===== config.mk =====
export PLATFORM = asap7
export DESIGN_NAME = delay_alloc_ctrl_flat
export DESIGN_NICKNAME = d
export VERILOG_FILES = /design/src/rtl/delay_alloc_ctrl_if.sv /design/src/rtl/delay_alloc_ctrl.sv /design/src/flat_wrapper.sv
export SDC_FILE = /design/constraint.sdc
export NUM_CORES = 1
export LEC_CHECK = 0
export BUFFER_PORTS_ARGS = -buffer_cell BUFx4_ASAP7_75t_R
export CORE_AREA = 1 1 24.8 25
export CORNER = BC
export DETAILED_ROUTE_END_ITERATION = 12
export DIE_AREA = 0 0 25.8 26
export PLACE_DENSITY = 0.48
export REMOVE_ABC_BUFFERS = 1
export SLEW_MARGIN = 10
export SYNTH_ARGS = -nofsm -noshare
export SYNTH_HDL_FRONTEND = slang
export SYNTH_SLANG_ARGS = --single-unit

===== constraint.sdc =====
# times in ps, capacitances in fF
create_clock -name clk -period 520 [get_ports clk]
set_input_delay 26 -clock clk [delete_from_list [all_inputs] [get_ports clk]]
set_output_delay 26 -clock clk [all_outputs]
set_load 5 [all_outputs]

===== src/rtl/delay_alloc_ctrl_if.sv =====
// Request, memory-clear and descriptor signals of delay_alloc_ctrl.
// slave is the allocator's view; master is the command controller / memory side.
interface delay_alloc_ctrl_if #(
  parameter int data_width     = 16,
  parameter int mem_addr_width = 16,
  parameter int n_buffers      = 16
);
  localparam int idx_w = $clog2(n_buffers);
  localparam int cnt_w = idx_w + 1;

  logic [1:0]                alloc_req;
  logic [data_width-1:0]     alloc_size;
  logic [2*data_width-1:0]   alloc_delay_init;
  logic [1:0]                free_req;
  logic                      mem_clr_valid;
  logic [mem_addr_width-1:0] mem_clr_addr;
  logic                      mem_clr_ready;
  logic [1:0]                desc_write;
  logic [idx_w-1:0]          desc_index;
  logic [mem_addr_width-1:0] desc_base;
  logic [data_width-1:0]     desc_size;
  logic [2*data_width-1:0]   desc_delay;
  logic                      delay_clamped;
  logic [1:0]                alloc_fail;
  logic                      busy;
  logic [cnt_w-1:0]          pipeline_n_buffers [1:0];

  modport slave (
    input  alloc_req, alloc_size, alloc_delay_init, free_req, mem_clr_ready,
    output mem_clr_valid, mem_clr_addr, desc_write, desc_index, desc_base,
           desc_size, desc_delay, delay_clamped, alloc_fail, busy, pipeline_n_buffers
  );

  modport master (
    output alloc_req, alloc_size, alloc_delay_init, free_req, mem_clr_ready,
    input  mem_clr_valid, mem_clr_addr, desc_write, desc_index, desc_base,
           desc_size, desc_delay, delay_clamped, alloc_fail, busy, pipeline_n_buffers
  );
endinterface


===== src/rtl/delay_alloc_ctrl.sv =====
// Bump-pointer delay buffer allocator; descriptor N+2 cycles after the request (2 without DELAY_ALLOC_CLEAR_EN).
// Clear stalls on mem_clr_ready; one extra request waits in a pending slot, further ones fail.
module delay_alloc_ctrl #(
  parameter int data_width     = 16,
  parameter int mem_addr_width = 16,
  parameter int n_buffers      = 16
) (
  input  logic              clk,
  input  logic              reset,
  delay_alloc_ctrl_if.slave bus
);
  localparam int idx_w = $clog2(n_buffers);
  localparam int cnt_w = idx_w + 1;
  localparam int dw2   = 2 * data_width;
  localparam int ext_w = ((data_width > mem_addr_width) ? data_width : mem_addr_width) + 1;
  localparam logic [ext_w-1:0] half_words = {{(ext_w-1){1'b0}}, 1'b1} << (mem_addr_width - 1);
  localparam logic [cnt_w-1:0] max_bufs   = cnt_w'(n_buffers);

  typedef enum logic [1:0] {
    IDLE   = 2'd0,
    CHECK  = 2'd1,
    COMMIT = 2'd2
`ifdef DELAY_ALLOC_CLEAR_EN
    , CLEAR = 2'd3
`endif
  } state_t;

  state_t state_q, state_d;

  logic [mem_addr_width-1:0] ptr_q [2];
  logic [mem_addr_width-1:0] ptr_d [2];
  logic [cnt_w-1:0]          cnt_q [2];
  logic [cnt_w-1:0]          cnt_d [2];

  logic                  pend_vld_q, pend_vld_d;
  logic                  pend_p_q, pend_p_d;
  logic [data_width-1:0] pend_size_q, pend_size_d;
  logic [dw2-1:0]        pend_delay_q, pend_delay_d;

  logic                  cur_p_q, cur_p_d;
  logic [data_width-1:0] cur_size_q, cur_size_d;
  logic [dw2-1:0]        cur_delay_q, cur_delay_d;

  logic [1:0]                desc_write_q, desc_write_d;
  logic [idx_w-1:0]          desc_index_q, desc_index_d;
  logic [mem_addr_width-1:0] desc_base_q, desc_base_d;
  logic [data_width-1:0]     desc_size_q, desc_size_d;
  logic [dw2-1:0]            desc_delay_q, desc_delay_d;
  logic                      delay_clamped_q, delay_clamped_d;
  logic [1:0]                alloc_fail_q, alloc_fail_d;
  logic                      busy_q, busy_d;

`ifdef DELAY_ALLOC_CLEAR_EN
  logic                      mem_clr_valid_q, mem_clr_valid_d;
  logic [mem_addr_width-1:0] clr_addr_q, clr_addr_d;
  logic [data_width-1:0]     clr_cnt_q, clr_cnt_d;
`endif

  logic [1:0]                req;
  logic                      pend_live, cur_dead, idle, slot_free;
  logic                      take_vld, take_p;
  logic [data_width-1:0]     take_size;
  logic [dw2-1:0]            take_delay;
  logic [mem_addr_width-1:0] cur_ptr, cur_base;
  logic [cnt_w-1:0]          cur_cnt;
  logic [data_width-1:0]     size_m1;
  logic                      clamp, chk_fail, load_desc;

  always_comb begin
    state_d         = state_q;
    pend_p_d        = pend_p_q;
    pend_size_d     = pend_size_q;
    pend_delay_d    = pend_delay_q;
    cur_p_d         = cur_p_q;
    cur_size_d      = cur_size_q;
    cur_delay_d     = cur_delay_q;
    desc_write_d    = 2'b00;
    desc_index_d    = desc_index_q;
    desc_base_d     = desc_base_q;
    desc_size_d     = desc_size_q;
    desc_delay_d    = desc_delay_q;
    delay_clamped_d = 1'b0;
    alloc_fail_d    = 2'b00;
    load_desc       = 1'b0;
`ifdef DELAY_ALLOC_CLEAR_EN
    mem_clr_valid_d = mem_clr_valid_q;
    clr_addr_d      = clr_addr_q;
    clr_cnt_d       = clr_cnt_q;
`endif

    cur_ptr  = ptr_q[cur_p_q];
    cur_cnt  = cnt_q[cur_p_q];
    cur_base = {cur_p_q, cur_ptr[mem_addr_width-2:0]};
    size_m1  = cur_size_q - data_width'(1);
    clamp    = cur_delay_q > dw2'(size_m1);
    chk_fail = (cur_size_q == '0) || (cur_cnt == max_bufs) ||
               ((ext_w'(cur_ptr) + ext_w'(cur_size_q)) > half_words);

    // A free wins over everything belonging to its pipeline: strobes, pending entry, in-flight work.
    req       = bus.alloc_req & ~bus.free_req;
    pend_live = pend_vld_q && !bus.free_req[pend_p_q];
    cur_dead  = bus.free_req[cur_p_q];
    idle      = (state_q == IDLE);

    for (int p = 0; p < 2; p++) begin
      ptr_d[p] = bus.free_req[p] ? '0 : ptr_q[p];
      cnt_d[p] = bus.free_req[p] ? '0 : cnt_q[p];
    end

    take_vld    = idle && pend_live;
    take_p      = pend_p_q;
    take_size   = pend_size_q;
    take_delay  = pend_delay_q;
    pend_vld_d  = pend_live && !idle;
    slot_free   = idle || !pend_live;

    for (int p = 0; p < 2; p++) begin
      if (req[p]) begin
        if (idle && !take_vld) begin
          take_vld   = 1'b1;
          take_p     = 1'(p);
          take_size  = bus.alloc_size;
          take_delay = bus.alloc_delay_init;
        end else if (slot_free) begin
          pend_vld_d   = 1'b1;
          pend_p_d     = 1'(p);
          pend_size_d  = bus.alloc_size;
          pend_delay_d = bus.alloc_delay_init;
          slot_free    = 1'b0;
        end else begin
          alloc_fail_d[p] = 1'b1;
        end
      end
    end

    case (state_q)
      IDLE: begin
        if (take_vld) begin
          state_d     = CHECK;
          cur_p_d     = take_p;
          cur_size_d  = take_size;
          cur_delay_d = take_delay;
        end
      end
      CHECK: begin
        if (cur_dead) begin
          state_d = IDLE;
        end else if (chk_fail) begin
          alloc_fail_d[cur_p_q] = 1'b1;
          state_d               = IDLE;
        end else begin
`ifdef DELAY_ALLOC_CLEAR_EN
          state_d         = CLEAR;
          clr_addr_d      = cur_base;
          clr_cnt_d       = cur_size_q;
          mem_clr_valid_d = 1'b1;
`else
          state_d   = COMMIT;
          load_desc = 1'b1;
`endif
        end
      end
`ifdef DELAY_ALLOC_CLEAR_EN
      CLEAR: begin
        if (cur_dead) begin
          state_d         = IDLE;
          mem_clr_valid_d = 1'b0;
        end else if (bus.mem_clr_ready) begin
          clr_addr_d = clr_addr_q + mem_addr_width'(1);
          clr_cnt_d  = clr_cnt_q - data_width'(1);
          if (clr_cnt_q == data_width'(1)) begin
            mem_clr_valid_d = 1'b0;
            state_d         = COMMIT;
            load_desc       = 1'b1;
          end
        end
      end
`endif
      COMMIT: begin
        state_d = IDLE;
        if (!cur_dead) begin
          ptr_d[cur_p_q] = cur_ptr + mem_addr_width'(cur_size_q);
          cnt_d[cur_p_q] = cur_cnt + cnt_w'(1);
        end
      end
      default: state_d = IDLE;
    endcase

    // Descriptor is registered on entry to COMMIT so desc_write lines up with that state.
    if (load_desc) begin
      desc_write_d[cur_p_q] = 1'b1;
      desc_index_d          = cur_cnt[idx_w-1:0];
      desc_base_d           = cur_base;
      desc_size_d           = cur_size_q;
      desc_delay_d          = clamp ? dw2'(size_m1) : cur_delay_q;
      delay_clamped_d       = clamp;
    end

    busy_d = (state_d != IDLE) || pend_vld_d;
  end

  always_ff @(posedge clk) begin
    if (reset) begin
      state_q         <= IDLE;
      for (int p = 0; p < 2; p++) begin
        ptr_q[p] <= '0;
        cnt_q[p] <= '0;
      end
      pend_vld_q      <= 1'b0;
      pend_p_q        <= 1'b0;
      pend_size_q     <= '0;
      pend_delay_q    <= '0;
      cur_p_q         <= 1'b0;
      cur_size_q      <= '0;
      cur_delay_q     <= '0;
      desc_write_q    <= 2'b00;
      desc_index_q    <= '0;
      desc_base_q     <= '0;
      desc_size_q     <= '0;
      desc_delay_q    <= '0;
      delay_clamped_q <= 1'b0;
      alloc_fail_q    <= 2'b00;
      busy_q          <= 1'b0;
`ifdef DELAY_ALLOC_CLEAR_EN
      mem_clr_valid_q <= 1'b0;
      clr_addr_q      <= '0;
      clr_cnt_q       <= '0;
`endif
    end else begin
      state_q         <= state_d;
      for (int p = 0; p < 2; p++) begin
        ptr_q[p] <= ptr_d[p];
        cnt_q[p] <= cnt_d[p];
      end
      pend_vld_q      <= pend_vld_d;
      pend_p_q        <= pend_p_d;
      pend_size_q     <= pend_size_d;
      pend_delay_q    <= pend_delay_d;
      cur_p_q         <= cur_p_d;
      cur_size_q      <= cur_size_d;
      cur_delay_q     <= cur_delay_d;
      desc_write_q    <= desc_write_d;
      desc_index_q    <= desc_index_d;
      desc_base_q     <= desc_base_d;
      desc_size_q     <= desc_size_d;
      desc_delay_q    <= desc_delay_d;
      delay_clamped_q <= delay_clamped_d;
      alloc_fail_q    <= alloc_fail_d;
      busy_q          <= busy_d;
`ifdef DELAY_ALLOC_CLEAR_EN
      mem_clr_valid_q <= mem_clr_valid_d;
      clr_addr_q      <= clr_addr_d;
      clr_cnt_q       <= clr_cnt_d;
`endif
    end
  end

`ifdef DELAY_ALLOC_CLEAR_EN
  assign bus.mem_clr_valid = mem_clr_valid_q;
  assign bus.mem_clr_addr  = clr_addr_q;
`else
  logic unused_clr_ready;
  assign unused_clr_ready  = bus.mem_clr_ready;
  assign bus.mem_clr_valid = 1'b0;
  assign bus.mem_clr_addr  = '0;
`endif

  assign bus.desc_write            = desc_write_q;
  assign bus.desc_index            = desc_index_q;
  assign bus.desc_base             = desc_base_q;
  assign bus.desc_size             = desc_size_q;
  assign bus.desc_delay            = desc_delay_q;
  assign bus.delay_clamped         = delay_clamped_q;
  assign bus.alloc_fail            = alloc_fail_q;
  assign bus.busy                  = busy_q;
  assign bus.pipeline_n_buffers[0] = cnt_q[0];
  assign bus.pipeline_n_buffers[1] = cnt_q[1];
endmodule

===== src/flat_wrapper.sv =====
// flat-port wrapper written by rule: the top's interface ports become plain ports
module delay_alloc_ctrl_flat 
#(
  parameter int data_width     = 16,
  parameter int mem_addr_width = 16,
  parameter int n_buffers      = 16
)
  (clk, reset, bus_alloc_req, bus_alloc_size, bus_alloc_delay_init, bus_free_req, bus_mem_clr_ready, bus_mem_clr_valid, bus_mem_clr_addr, bus_desc_write, bus_desc_index, bus_desc_base, bus_desc_size, bus_desc_delay, bus_delay_clamped, bus_alloc_fail, bus_busy, bus_pipeline_n_buffers);
  delay_alloc_ctrl_if #(.data_width(data_width), .mem_addr_width(mem_addr_width), .n_buffers(n_buffers)) bus_i ();
  input  logic clk;
  input  logic reset;
  input wire logic [$bits(bus_i.alloc_req)-1:0] bus_alloc_req;
  input wire logic [$bits(bus_i.alloc_size)-1:0] bus_alloc_size;
  input wire logic [$bits(bus_i.alloc_delay_init)-1:0] bus_alloc_delay_init;
  input wire logic [$bits(bus_i.free_req)-1:0] bus_free_req;
  input wire logic [$bits(bus_i.mem_clr_ready)-1:0] bus_mem_clr_ready;
  output wire logic [$bits(bus_i.mem_clr_valid)-1:0] bus_mem_clr_valid;
  output wire logic [$bits(bus_i.mem_clr_addr)-1:0] bus_mem_clr_addr;
  output wire logic [$bits(bus_i.desc_write)-1:0] bus_desc_write;
  output wire logic [$bits(bus_i.desc_index)-1:0] bus_desc_index;
  output wire logic [$bits(bus_i.desc_base)-1:0] bus_desc_base;
  output wire logic [$bits(bus_i.desc_size)-1:0] bus_desc_size;
  output wire logic [$bits(bus_i.desc_delay)-1:0] bus_desc_delay;
  output wire logic [$bits(bus_i.delay_clamped)-1:0] bus_delay_clamped;
  output wire logic [$bits(bus_i.alloc_fail)-1:0] bus_alloc_fail;
  output wire logic [$bits(bus_i.busy)-1:0] bus_busy;
  output wire logic [$bits(bus_i.pipeline_n_buffers)-1:0] bus_pipeline_n_buffers;
  assign bus_i.alloc_req = bus_alloc_req;
  assign bus_i.alloc_size = bus_alloc_size;
  assign bus_i.alloc_delay_init = bus_alloc_delay_init;
  assign bus_i.free_req = bus_free_req;
  assign bus_i.mem_clr_ready = bus_mem_clr_ready;
  assign bus_mem_clr_valid = bus_i.mem_clr_valid;
  assign bus_mem_clr_addr = bus_i.mem_clr_addr;
  assign bus_desc_write = bus_i.desc_write;
  assign bus_desc_index = bus_i.desc_index;
  assign bus_desc_base = bus_i.desc_base;
  assign bus_desc_size = bus_i.desc_size;
  assign bus_desc_delay = bus_i.desc_delay;
  assign bus_delay_clamped = bus_i.delay_clamped;
  assign bus_alloc_fail = bus_i.alloc_fail;
  assign bus_busy = bus_i.busy;
  assign bus_pipeline_n_buffers = {>>{bus_i.pipeline_n_buffers}};
  delay_alloc_ctrl #(.data_width(data_width), .mem_addr_width(mem_addr_width), .n_buffers(n_buffers)) u_core (.clk(clk), .reset(reset), .bus(bus_i));
endmodule

==> flow_metrics.env, run 1 <==
export IMPL_status="finished, violations left"
export IMPL_failed_checks="negative setup slack"
export IMPL_yosys_cell_types_count=44
export IMPL_slowest_stage="DFFHQNx2"
export IMPL_timing_final_ws_setup_ps=-10.3
export IMPL_dpl_hpwl_um=2910
export IMPL_cts_tree="built"
export IMPL_first_iter_violations=168
export IMPL_final_cell_mix="DFFHQNx1, OA211x2, BUFx4"
export IMPL_finalPower_uw=1910
export IMPL_p_int_uw=1280
export IMPL_ant_nets=0
export IMPL_clockBufferDepth=3
export IMPL_path_delay_family="simple AND/OR/NAND/NOR gates"
export IMPL_p_per_area_nw_per_um2=9640
export IMPL_leakagePower_uw=0.128
export IMPL_dieHeight_um=26
export IMPL_synth_flop_cell="DFFHQNx1"
export IMPL_ys_seq_area_frac=0.352
export IMPL_rsz0062_at_grt="true"
export IMPL_path_cells="BUFx6f, INVx4, BUFx6f, BUFx3, AO21x2, XNOR2x2, OR4x1, OA21x2, MAJx2, AO21x1, MAJx2, MAJx2, FAx1, INVx1, AND5x1, NAND3x1, OR5x1, OA31x2, BUFx6f, BUFx12f, OR3x1, OA211x2"
export IMPL_hold_end="u_core.bus.desc_base[13]"
export IMPL_crit_fanout=16
export IMPL_reg2reg_to="u_core.bus.desc_size[2]"
export IMPL_end_kind="register"
export IMPL_yosysWarnings=1
export IMPL_cp_num_buf_inv=7
export IMPL_timing_final_crit_share=1.02
export IMPL_cap_viol_max_count=0
export IMPL_nets=1528
export IMPL_fin_setup_tns_ps=-287
export IMPL_num_antenna_cells=0
export IMPL_finalHoldViolCount=0
export IMPL_p_seq_frac=0.364
export IMPL_core_region_area_um2=565
export IMPL_drive_gt1_frac=0.455
export IMPL_post_route_drc_count=0
export IMPL_grt_overflow=0
export IMPL_wire_per_inst_um=2.54
export IMPL_clock_skew_ps=6.95
export IMPL_insertion_delay_ps=65
export IMPL_ys_ff_latch=202
export IMPL_syn_cell_area_um2=167
export IMPL_async_flop_share=0
export IMPL_slew_violations=0
export IMPL_p_sw_frac=0.327
export IMPL_viasPerCell=7.38
export IMPL_numCtsBuffers=14
export IMPL_worstHoldStart="reset"
export IMPL_fmax_ghz=1.89
export IMPL_switchingPower_uw=624
export IMPL_grt_pass1_wl_um=6320
export IMPL_r2r_slack_ps=-10
export IMPL_cp_required_ps=579
export IMPL_dieWidth_um=25.8
export IMPL_syn_instance_count=1262
export IMPL_clock_sinks=202
export IMPL_critPathLaunchType="register"
export IMPL_relSlewSlack=0.268
export IMPL_fin_crit_ps=530
export IMPL_clk_pin_slew_worst_paths_ps=17
export IMPL_io_pins=156
export IMPL_layout_commonest_cell="DFFHQNx1"
export IMPL_slowest_delay_ps=45
export IMPL_wirelength_um=4190
export IMPL_syn_to_final_growth_pct=18.4
export IMPL_setup_viol=47
export IMPL_hold_path_class="in2reg"
export IMPL_place_congestion=0.547
export IMPL_grt_pass1_vias=11300
export IMPL_drt_pass1_iterations=4
export IMPL_vias=12200
export IMPL_hold_path_depth=2
export IMPL_arrival_ps=590
export IMPL_dieArea_um2=671
export IMPL_grt_max_degree=62
export IMPL_h_tree_depth=1
export IMPL_vdd_drop_max_mv=3.21
export IMPL_portBuffers=121
export IMPL_grt_usage=0.0733
export IMPL_cp_depth=22
export IMPL_rr_worst_depth=22
export IMPL_path_class="reg2reg"
export IMPL_placement_rows=88
export IMPL_start_util=0.296
export IMPL_clockPowerShare=0.290
export IMPL_syn_area_per_cell_um2=0.133
export IMPL_cts_root_buf="BUFx8"
export IMPL_p_comb_frac=0.346
export IMPL_worstMarginPinSlew_ps=234
-- per-stage QoR --
step           utilization  cells  setup slack (ps)  hold slack [ps]  area (um2)
2_1_floorplan            -   1155              -271             21.3         158
3_3_place_gp         0.322   1516             -18.6             39.1         182
3_5_place_dp         0.322   1516             -22.8             39.1         182
4_1_cts              0.350   1649             -11.1            0.439         197
5_1_grt              0.351   1654             -28.2             3.08         198
6_report             0.351   1654             -10.3             2.79         198
-- worst max path at each step --
stage / endpoint
global placement: u_core.bus.desc_size[9]
global route: u_core.bus.desc_base[11]
detailed placement: u_core.bus.desc_size[5]
finish: u_core.bus.desc_size[2]
floorplan: u_core.bus.desc_base[10]
CTS: u_core.bus.desc_index[3]
-- power by group through the flow --
stage          registers, uW  logic [uW]  clock network, uW
2_1_floorplan            715         481                  0
3_3_place_gp             715         619                  0
3_5_place_dp             714         620                  0
4_1_cts                  696         658                561
5_1_grt                  697         691                578
6_report                 694         661                553
-- cells in the mapped netlist (all sizes together) (4+ instances only) --
cell type,instances,area [um2]
DFFHQN,202,58.9
OA211,142,16.6
BUF,139,10.5
NAND2,122,10.8
INV,121,5.32
AND2,78,6.82
AOI211,62,10.8
AO21,49,4.30
XNOR2,48,7.70
OAI22,43,6.27
OR3,41,3.59
AND3,32,2.80
OA21,32,3.27
OAI21,22,2.57
AOI21,14,1.63
NOR2,14,1.22
MAJ,13,1.71
AND4,12,1.22
AND5,10,1.34
OR4,8,0.816
NAND3,6,0.962
XOR2,6,0.962
AO32,5,0.583
OA22,5,0.729
OR2,5,0.437
AO211,4,0.933
NOR3,4,0.642
OA31,4,0.875
-- per-layer routing --
metal / track usage / part of all wire / routed length (um)
M2: 0.183 / 0.45 / 1900
M3: 0.145 / 0.47 / 1960
M4: 0.0144 / 0.056 / 236
M5: 0.0130 / 0.023 / 95
M6: 0 / 0 / 0
M7: 0 / 0 / 0
-- final cells by class --
cell class	instances	area (um2)
fillers	2710	366
flip-flops and latches	202	58.9
inverters	121	5.35
tie cells	33	1.44
repair buffers	299	28.0
multi-input cells	799	92.7
clock buffers	19	5.51
clock inverters	5	0.977
well taps	176	5.13
-- state kept, by name (all words and copies together) (netlist names), 2 cells and up, named ones only --
register	count
u_core.state_q	2
u_core.cur_size_q	16
u_core.ptr_q	32
u_core.bus.alloc_fail	2
u_core.pend_size_q	16
u_core.cur_delay_q	32
u_core.bus.desc_write	2
u_core.bus.desc_delay	16
u_core.bus.desc_base	16
u_core.bus.desc_index	4
u_core.bus.desc_size	16
u_core.cnt_q	10
u_core.pend_delay_q	32
-- what timing repair did --
action,4_1_cts,5_1_grt
gates resized for setup,16,8
setup endpoints to repair,57,57
pin swaps,6,4
setup buffers,8,3
hold endpoints to repair,95,0
hold buffers,97,0
gates cloned,4,2
-- cells by family after synthesis --
group           share of synthesized area
other cells                      0.000261
compound gates                      0.302
flops                               0.352
fa+ha+maj                          0.0139
xor+xnor                           0.0518
buf+inv                            0.0946
simple gates                        0.185
No activity file was read; power rests on OpenSTA's default activity.
==> inputs of run 2 (changes only) <==
- BUFFER_PORTS_ARGS: -buffer_cell BUFx4_ASAP7_75t_R -> -buffer_cell BUFx2_ASAP7_75t_R
- PLACE_DENSITY: 0.48 -> 0.46
- clock period: 520 -> 630 ps (I/O delays scaled with it)
==> run 2 against run 1 <==
Compared with the run above: the flow now finishes without violations; clock skew shrank 0.85 ps; power shrank 23%; sequential share of layout area up 1.9 points; critical endpoint is now u_core.bus.desc_delay[5]; largest cell class unchanged.
==> flow_metrics.env, run 2 (same netlist as run 1, synthesis figures left out) <==
export IMPL_status="finished, final reports clean"
export IMPL_clock_skew_ps=6.09
export IMPL_end_kind="register"
export IMPL_cp_required_ps=687
export IMPL_r2r_slack_ps=37
export IMPL_drt_pass1_iterations=4
export IMPL_vdd_drop_max_mv=2.47
export IMPL_hold_end="u_core.pend_delay_q[14]"
export IMPL_placement_rows=88
export IMPL_layout_commonest_cell="BUFx2"
export IMPL_fin_crit_ps=593
export IMPL_syn_to_final_growth_pct=11.1
export IMPL_clockBufferDepth=3
export IMPL_path_class="reg2reg"
export IMPL_post_cts_resized=0
export IMPL_grt_pass1_vias=10900
export IMPL_fmax_ghz=1.69
export IMPL_h_tree_depth=1
export IMPL_hold_path_depth=3
export IMPL_finish_utilization=0.329
export IMPL_nets=1463
export IMPL_post_dp_cell_area_um2=174
export IMPL_numCtsBuffers=14
export IMPL_dieArea_um2=671
export IMPL_cts_tree="built"
export IMPL_ant_nets=0
export IMPL_io_pins=156
export IMPL_slowest_stage="DFFHQNx1"
export IMPL_wirelength_um=4140
export IMPL_place_congestion=0.538
export IMPL_crit_path_frequent_cell="MAJx2"
export IMPL_post_route_drc_count=0
export IMPL_fill_cells=2681
export IMPL_cts_root_buf="BUFx8"
export IMPL_grt_pass1_wl_um=6220
export IMPL_finalHoldViolCount=0
export IMPL_rr_worst_depth=22
export IMPL_first_iter_violations=212
export IMPL_design_area_um2=186
export IMPL_clock_sinks=202
export IMPL_leakagePower_uw=0.113
export IMPL_vias=11900
export IMPL_path_cells="AND2x2, AO21x1, OR2x2, FAx1, BUFx3, NAND2x1, OA211x2, OA31x2, OA21x2, MAJx2, AO21x1, MAJx2, MAJx2, FAx1, INVx1, AND5x1, NAND3x1, OR5x1, OA31x2, BUFx6f, OR2x2, OA211x2"
export IMPL_dieHeight_um=26
export IMPL_dpl_hpwl_um=2810
export IMPL_clk_pin_slew_worst_paths_ps=12
export IMPL_crit_fanout=36
export IMPL_final_cell_mix="BUFx2, DFFHQNx1, OA211x2"
export IMPL_hold_buffers=94
export IMPL_core_region_area_um2=565
export IMPL_worstMarginPinSlew_ps=264
export IMPL_drive_gt1_frac=0.428
export IMPL_cap_viol_max_count=0
export IMPL_portBuffers=121
export IMPL_timing_final_crit_share=0.942
export IMPL_start_util=0.296
export IMPL_slew_violations=0
export IMPL_reg2reg_to="u_core.bus.desc_delay[5]"
export IMPL_p_per_area_nw_per_um2=7870
export IMPL_grt_max_degree=79
export IMPL_cts_setup_buffers=0
export IMPL_critPathLaunchType="register"
export IMPL_slowest_delay_ps=47
export IMPL_grt_overflow=0
export IMPL_relSlewSlack=0.174
export IMPL_pre_cts_ws_ps=33.5
export IMPL_hold_path_class="in2reg"
export IMPL_setup_viol=0
export IMPL_arrival_ps=651
export IMPL_insertion_delay_ps=64
export IMPL_rsz0062_at_grt="false"
export IMPL_timing_final_ws_setup_ps=36.7
export IMPL_worstHoldStart="bus_alloc_delay_init[14]"
export IMPL_grt_usage=0.0723
export IMPL_num_antenna_cells=0
export IMPL_viasPerCell=7.51
export IMPL_top_regs="u_core.cur_delay_q (32), u_core.pend_delay_q (32), u_core.ptr_q (32)"
export IMPL_wire_per_inst_um=2.61
export IMPL_dieWidth_um=25.8
[run 2: cell types whose count changed in the layout (fill, tap and decap cells not counted), moves of 2 or more]
| cell | change |
|---|---|
| BUFx12f | -2 |
| BUFx3 | -42 |
| INVx3 | +3 |
| BUFx2 | +122 |
| BUFx4 | -121 |
| BUFx6f | -19 |
| BUFx4f | +2 |
| BUFx12 | -3 |
| INVx5 | -2 |
[run 2: metrics by stage]
stage	setup TNS [ps]	power (uW)	hold slack [ps]	cells
CTS	0	1470	0.109	1588
floorplan	-6725	988	26.8	1155
global route	0	1510	0.703	1589
detailed placement	0	1060	38.9	1470
finish	0	1460	4.21	1589
global placement	0	1060	39.2	1470
[run 2: how the worst max path moves through the flow]
stage / start / depth (start not counted) / to / slack, ps
2_1_floorplan: register / 19 / u_core.bus.desc_base[10] / -161
3_3_place_gp: register / 22 / u_core.bus.desc_delay[3] / 36
3_5_place_dp: register / 22 / u_core.bus.desc_delay[2] / 34
4_1_cts: register / 22 / u_core.bus.desc_delay[7] / 38
5_1_grt: register / 22 / u_core.bus.desc_delay[4] / 16
6_report: register / 22 / u_core.bus.desc_delay[5] / 37
[run 2: area by class of cell]
cell class	count	area (um2)	area share
multi-input cells	799	92.6	0.498
inverters	121	5.34	0.0287
flip-flops and latches	202	58.9	0.317
repair buffers	234	17.4	0.0935
clock inverters	4	0.365	0.00196
well taps	176	5.13	0.0276
clock buffers	20	4.83	0.0260
tie cells	33	1.44	0.00776
[run 2: critical path: cells and delay by family (launching register included)]
kind	cells	cell delay, ps
DFF	1	47
AOI/OAI and AO/OA	7	167
adders and majority gates	5	122
buffers and inverters	3	68
and+or+nand+nor	7	168
[run 2: power by group]
part / switching (uW) / leakage (uW) / total [uW] / internal [uW]
Clock: 189 / 0.00495 / 401 / 212
Sequential: 37.2 / 0.0330 / 579 / 541
Combinational: 267 / 0.0755 / 483 / 216
[run 2: routing by layer]
| metal | part of all wire | vias up | routed length (um) | global-route usage |
|---|---|---|---|---|
| M7 | 0 | - | 0 | 0 |
| M6 | 0 | 0 | 0 | 0 |
| M5 | 0.024 | 0 | 100 | 0.0145 |
| M4 | 0.051 | 106 | 211 | 0.0133 |
| M3 | 0.47 | 484 | 1940 | 0.142 |
| M2 | 0.46 | 6698 | 1890 | 0.182 |
| M1 | - | 4639 | - | - |
==> inputs of run 3 (changes only) <==
- PLACE_DENSITY: 0.46 -> default
- PLACE_DENSITY_LB_ADDON: default -> 0.12
- clock period: 630 -> 750 ps (I/O delays scaled with it)
==> run 3 against run 2 <==
Compared with the run above: routed wire length down 0.77%; die area unchanged; critical endpoint is now u_core.bus.desc_size[11]; final area fell by 1.6%; critical path type unchanged; combinational power fell by 18%; final cell count shrank 3.3%; critical path depth unchanged; sequential power is 16% lower; power decreased by 14%.
==> flow_metrics.env, run 3 (same netlist as run 1, synthesis figures left out) <==
export IMPL_path_delay_family="compound AO/OA/AOI/OAI gates"
export IMPL_worstMarginPinSlew_ps=235
export IMPL_cts_root_buf="BUFx8"
export IMPL_end_kind="register"
export IMPL_place_congestion=0.545
export IMPL_fin_crit_ps=653
export IMPL_slowest_delay_ps=57
export IMPL_top_regs="u_core.cur_delay_q (32), u_core.pend_delay_q (32), u_core.ptr_q (32)"
export IMPL_rsz0062_at_grt="false"
export IMPL_h_tree_depth=1
export IMPL_pre_cts_ws_ps=93.5
export IMPL_vdd_drop_max_mv=1.73
export IMPL_dpl_hpwl_um=2720
export IMPL_cap_viol_max_count=0
export IMPL_timing_final_crit_share=0.871
export IMPL_finalHoldViolCount=0
export IMPL_fmax_ghz=1.53
export IMPL_r2r_slack_ps=97
export IMPL_crit_fanout=17
export IMPL_wire_per_inst_um=2.68
export IMPL_dieHeight_um=26
export IMPL_hold_path_depth=3
export IMPL_post_route_drc_count=0
export IMPL_hold_path_class="in2reg"
export IMPL_setup_viol=0
export IMPL_portBuffers=121
export IMPL_nets=1411
export IMPL_status="finished, final reports clean"
export IMPL_vias=11700
export IMPL_dieArea_um2=671
export IMPL_path_class="reg2reg"
export IMPL_finish_utilization=0.324
export IMPL_dp_cells=1465
export IMPL_core_region_area_um2=565
export IMPL_viasPerCell=7.62
export IMPL_start_util=0.296
export IMPL_critPathLaunchType="register"
export IMPL_slowest_stage="DFFHQNx1"
export IMPL_clock_sinks=202
export IMPL_timing_final_ws_setup_ps=96.9
export IMPL_ant_nets=0
export IMPL_crit_path_frequent_cell="MAJx2"
export IMPL_insertion_delay_ps=66
export IMPL_cts_setup_buffers=0
export IMPL_layout_commonest_cell="DFFHQNx1"
export IMPL_path_cells="INVx3, AO21x1, OR2x2, FAx1, INVx1, AO221x1, OA211x2, OA31x2, OA21x2, MAJx2, AO21x1, MAJx2, MAJx2, FAx1, INVx1, AND5x1, NAND3x1, OR5x1, OA31x2, NOR2x1, BUFx3, OA211x2"
export IMPL_leakagePower_uw=0.112
export IMPL_cts_tree="built"
export IMPL_p_int_uw=849
export IMPL_hold_buffers=48
export IMPL_cp_required_ps=803
export IMPL_grt_usage=0.0722
export IMPL_arrival_ps=706
export IMPL_holdWs_ps=5.66
export IMPL_placement_rows=88
export IMPL_final_cell_mix="DFFHQNx1, BUFx2, OA211x2"
export IMPL_numCtsBuffers=14
export IMPL_clock_skew_ps=6.88
export IMPL_drt_pass1_iterations=4
export IMPL_grt_overflow=0
export IMPL_num_antenna_cells=0
export IMPL_fill_cells=2650
export IMPL_relSlewSlack=0.264
export IMPL_dieWidth_um=25.8
export IMPL_fin_setup_tns_ps=0
export IMPL_p_comb_frac=0.316
export IMPL_p_seq_frac=0.387
export IMPL_hold_end="u_core.pend_size_q[5]"
export IMPL_io_pins=156
export IMPL_p_per_area_nw_per_um2=6880
export IMPL_clockBufferDepth=3
export IMPL_p_sw_frac=0.326
export IMPL_reg2reg_to="u_core.bus.desc_size[11]"
export IMPL_syn_to_final_growth_pct=9.39
export IMPL_grt_pass1_wl_um=6200
export IMPL_first_iter_violations=214
export IMPL_slew_violations=0
export IMPL_fin_cells=1536
export IMPL_worstHoldStart="bus_alloc_size[5]"
export IMPL_clockPowerShare=0.297
export IMPL_drive_gt1_frac=0.406
export IMPL_post_cts_resized=0
export IMPL_cp_num_buf_inv=4
export IMPL_grt_max_degree=122
export IMPL_switchingPower_uw=410
export IMPL_grt_pass1_vias=10900
export IMPL_clk_pin_slew_worst_paths_ps=15
export IMPL_wirelength_um=4110
export IMPL_rr_worst_depth=22
run 3: changes by cell type in the layout (fill, tap and decap cells not counted), moves of 3 or more:
cell	previous run	this run
BUFx2	219	169
BUFx12	0	3
BUFx3	17	9
BUFx6f	1	4
run 3: per-layer routing:
layer	track usage	wire [um]
M7	0	0
M6	0	0
M5	0.0120	88
M4	0.0183	259
M3	0.140	1910
M2	0.180	1860
run 3: worst reg2reg max path, stage delays in order, from the launching register on:
cell	delay, ps
DFFHQNx1	57
INVx3	22
AO21x1	27
OR2x2	21
FAx1	30
INVx1	10
AO221x1	21
OA211x2	27
OA31x2	26
OA21x2	26
MAJx2	21
AO21x1	16
MAJx2	20
MAJx2	21
FAx1	40
INVx1	23
AND5x1	38
NAND3x1	9
OR5x1	38
OA31x2	36
NOR2x1	44
BUFx3	36
OA211x2	33
run 3: power groups by stage:
stage / logic (uW) / registers [uW] / clock network [uW]
2_1_floorplan: 334 / 496 / 0
3_3_place_gp: 393 / 501 / 0
3_5_place_dp: 394 / 500 / 0
4_1_cts: 401 / 488 / 382
5_1_grt: 418 / 489 / 394
6_report: 398 / 487 / 374
run 3: final cells by class:
class | instances | area (um2) | area share
Clock inverter | 1 | 0.0729 | 0.000398
Timing Repair Buffer | 182 | 13.7 | 0.0748
Inverter | 121 | 5.34 | 0.0292
Clock buffer | 22 | 5.86 | 0.0320
Multi-Input combinational cell | 799 | 92.6 | 0.506
Tap cell | 176 | 5.13 | 0.0280
Sequential cell | 202 | 58.9 | 0.322
Tie cell | 33 | 1.44 | 0.00789
run 3: stage by stage:
stage               total power, uW  instance area, um2
global placement                894                 174
CTS                            1270                 183
global route                   1300                 183
floorplan                       830                 158
finish                         1260                 183
detailed placement              894                 174
run 3: worst max path at each step:
stage,slack (ps),to,cells after the start,startpoint
2_1_floorplan,-41,u_core.bus.desc_base[10],19,register
3_5_place_dp,94,u_core.bus.desc_size[14],22,register
5_1_grt,71,u_core.bus.desc_size[11],22,register
4_1_cts,97,u_core.bus.desc_size[9],22,register
3_3_place_gp,95,u_core.bus.desc_size[11],22,register
6_report,97,u_core.bus.desc_size[11],22,register
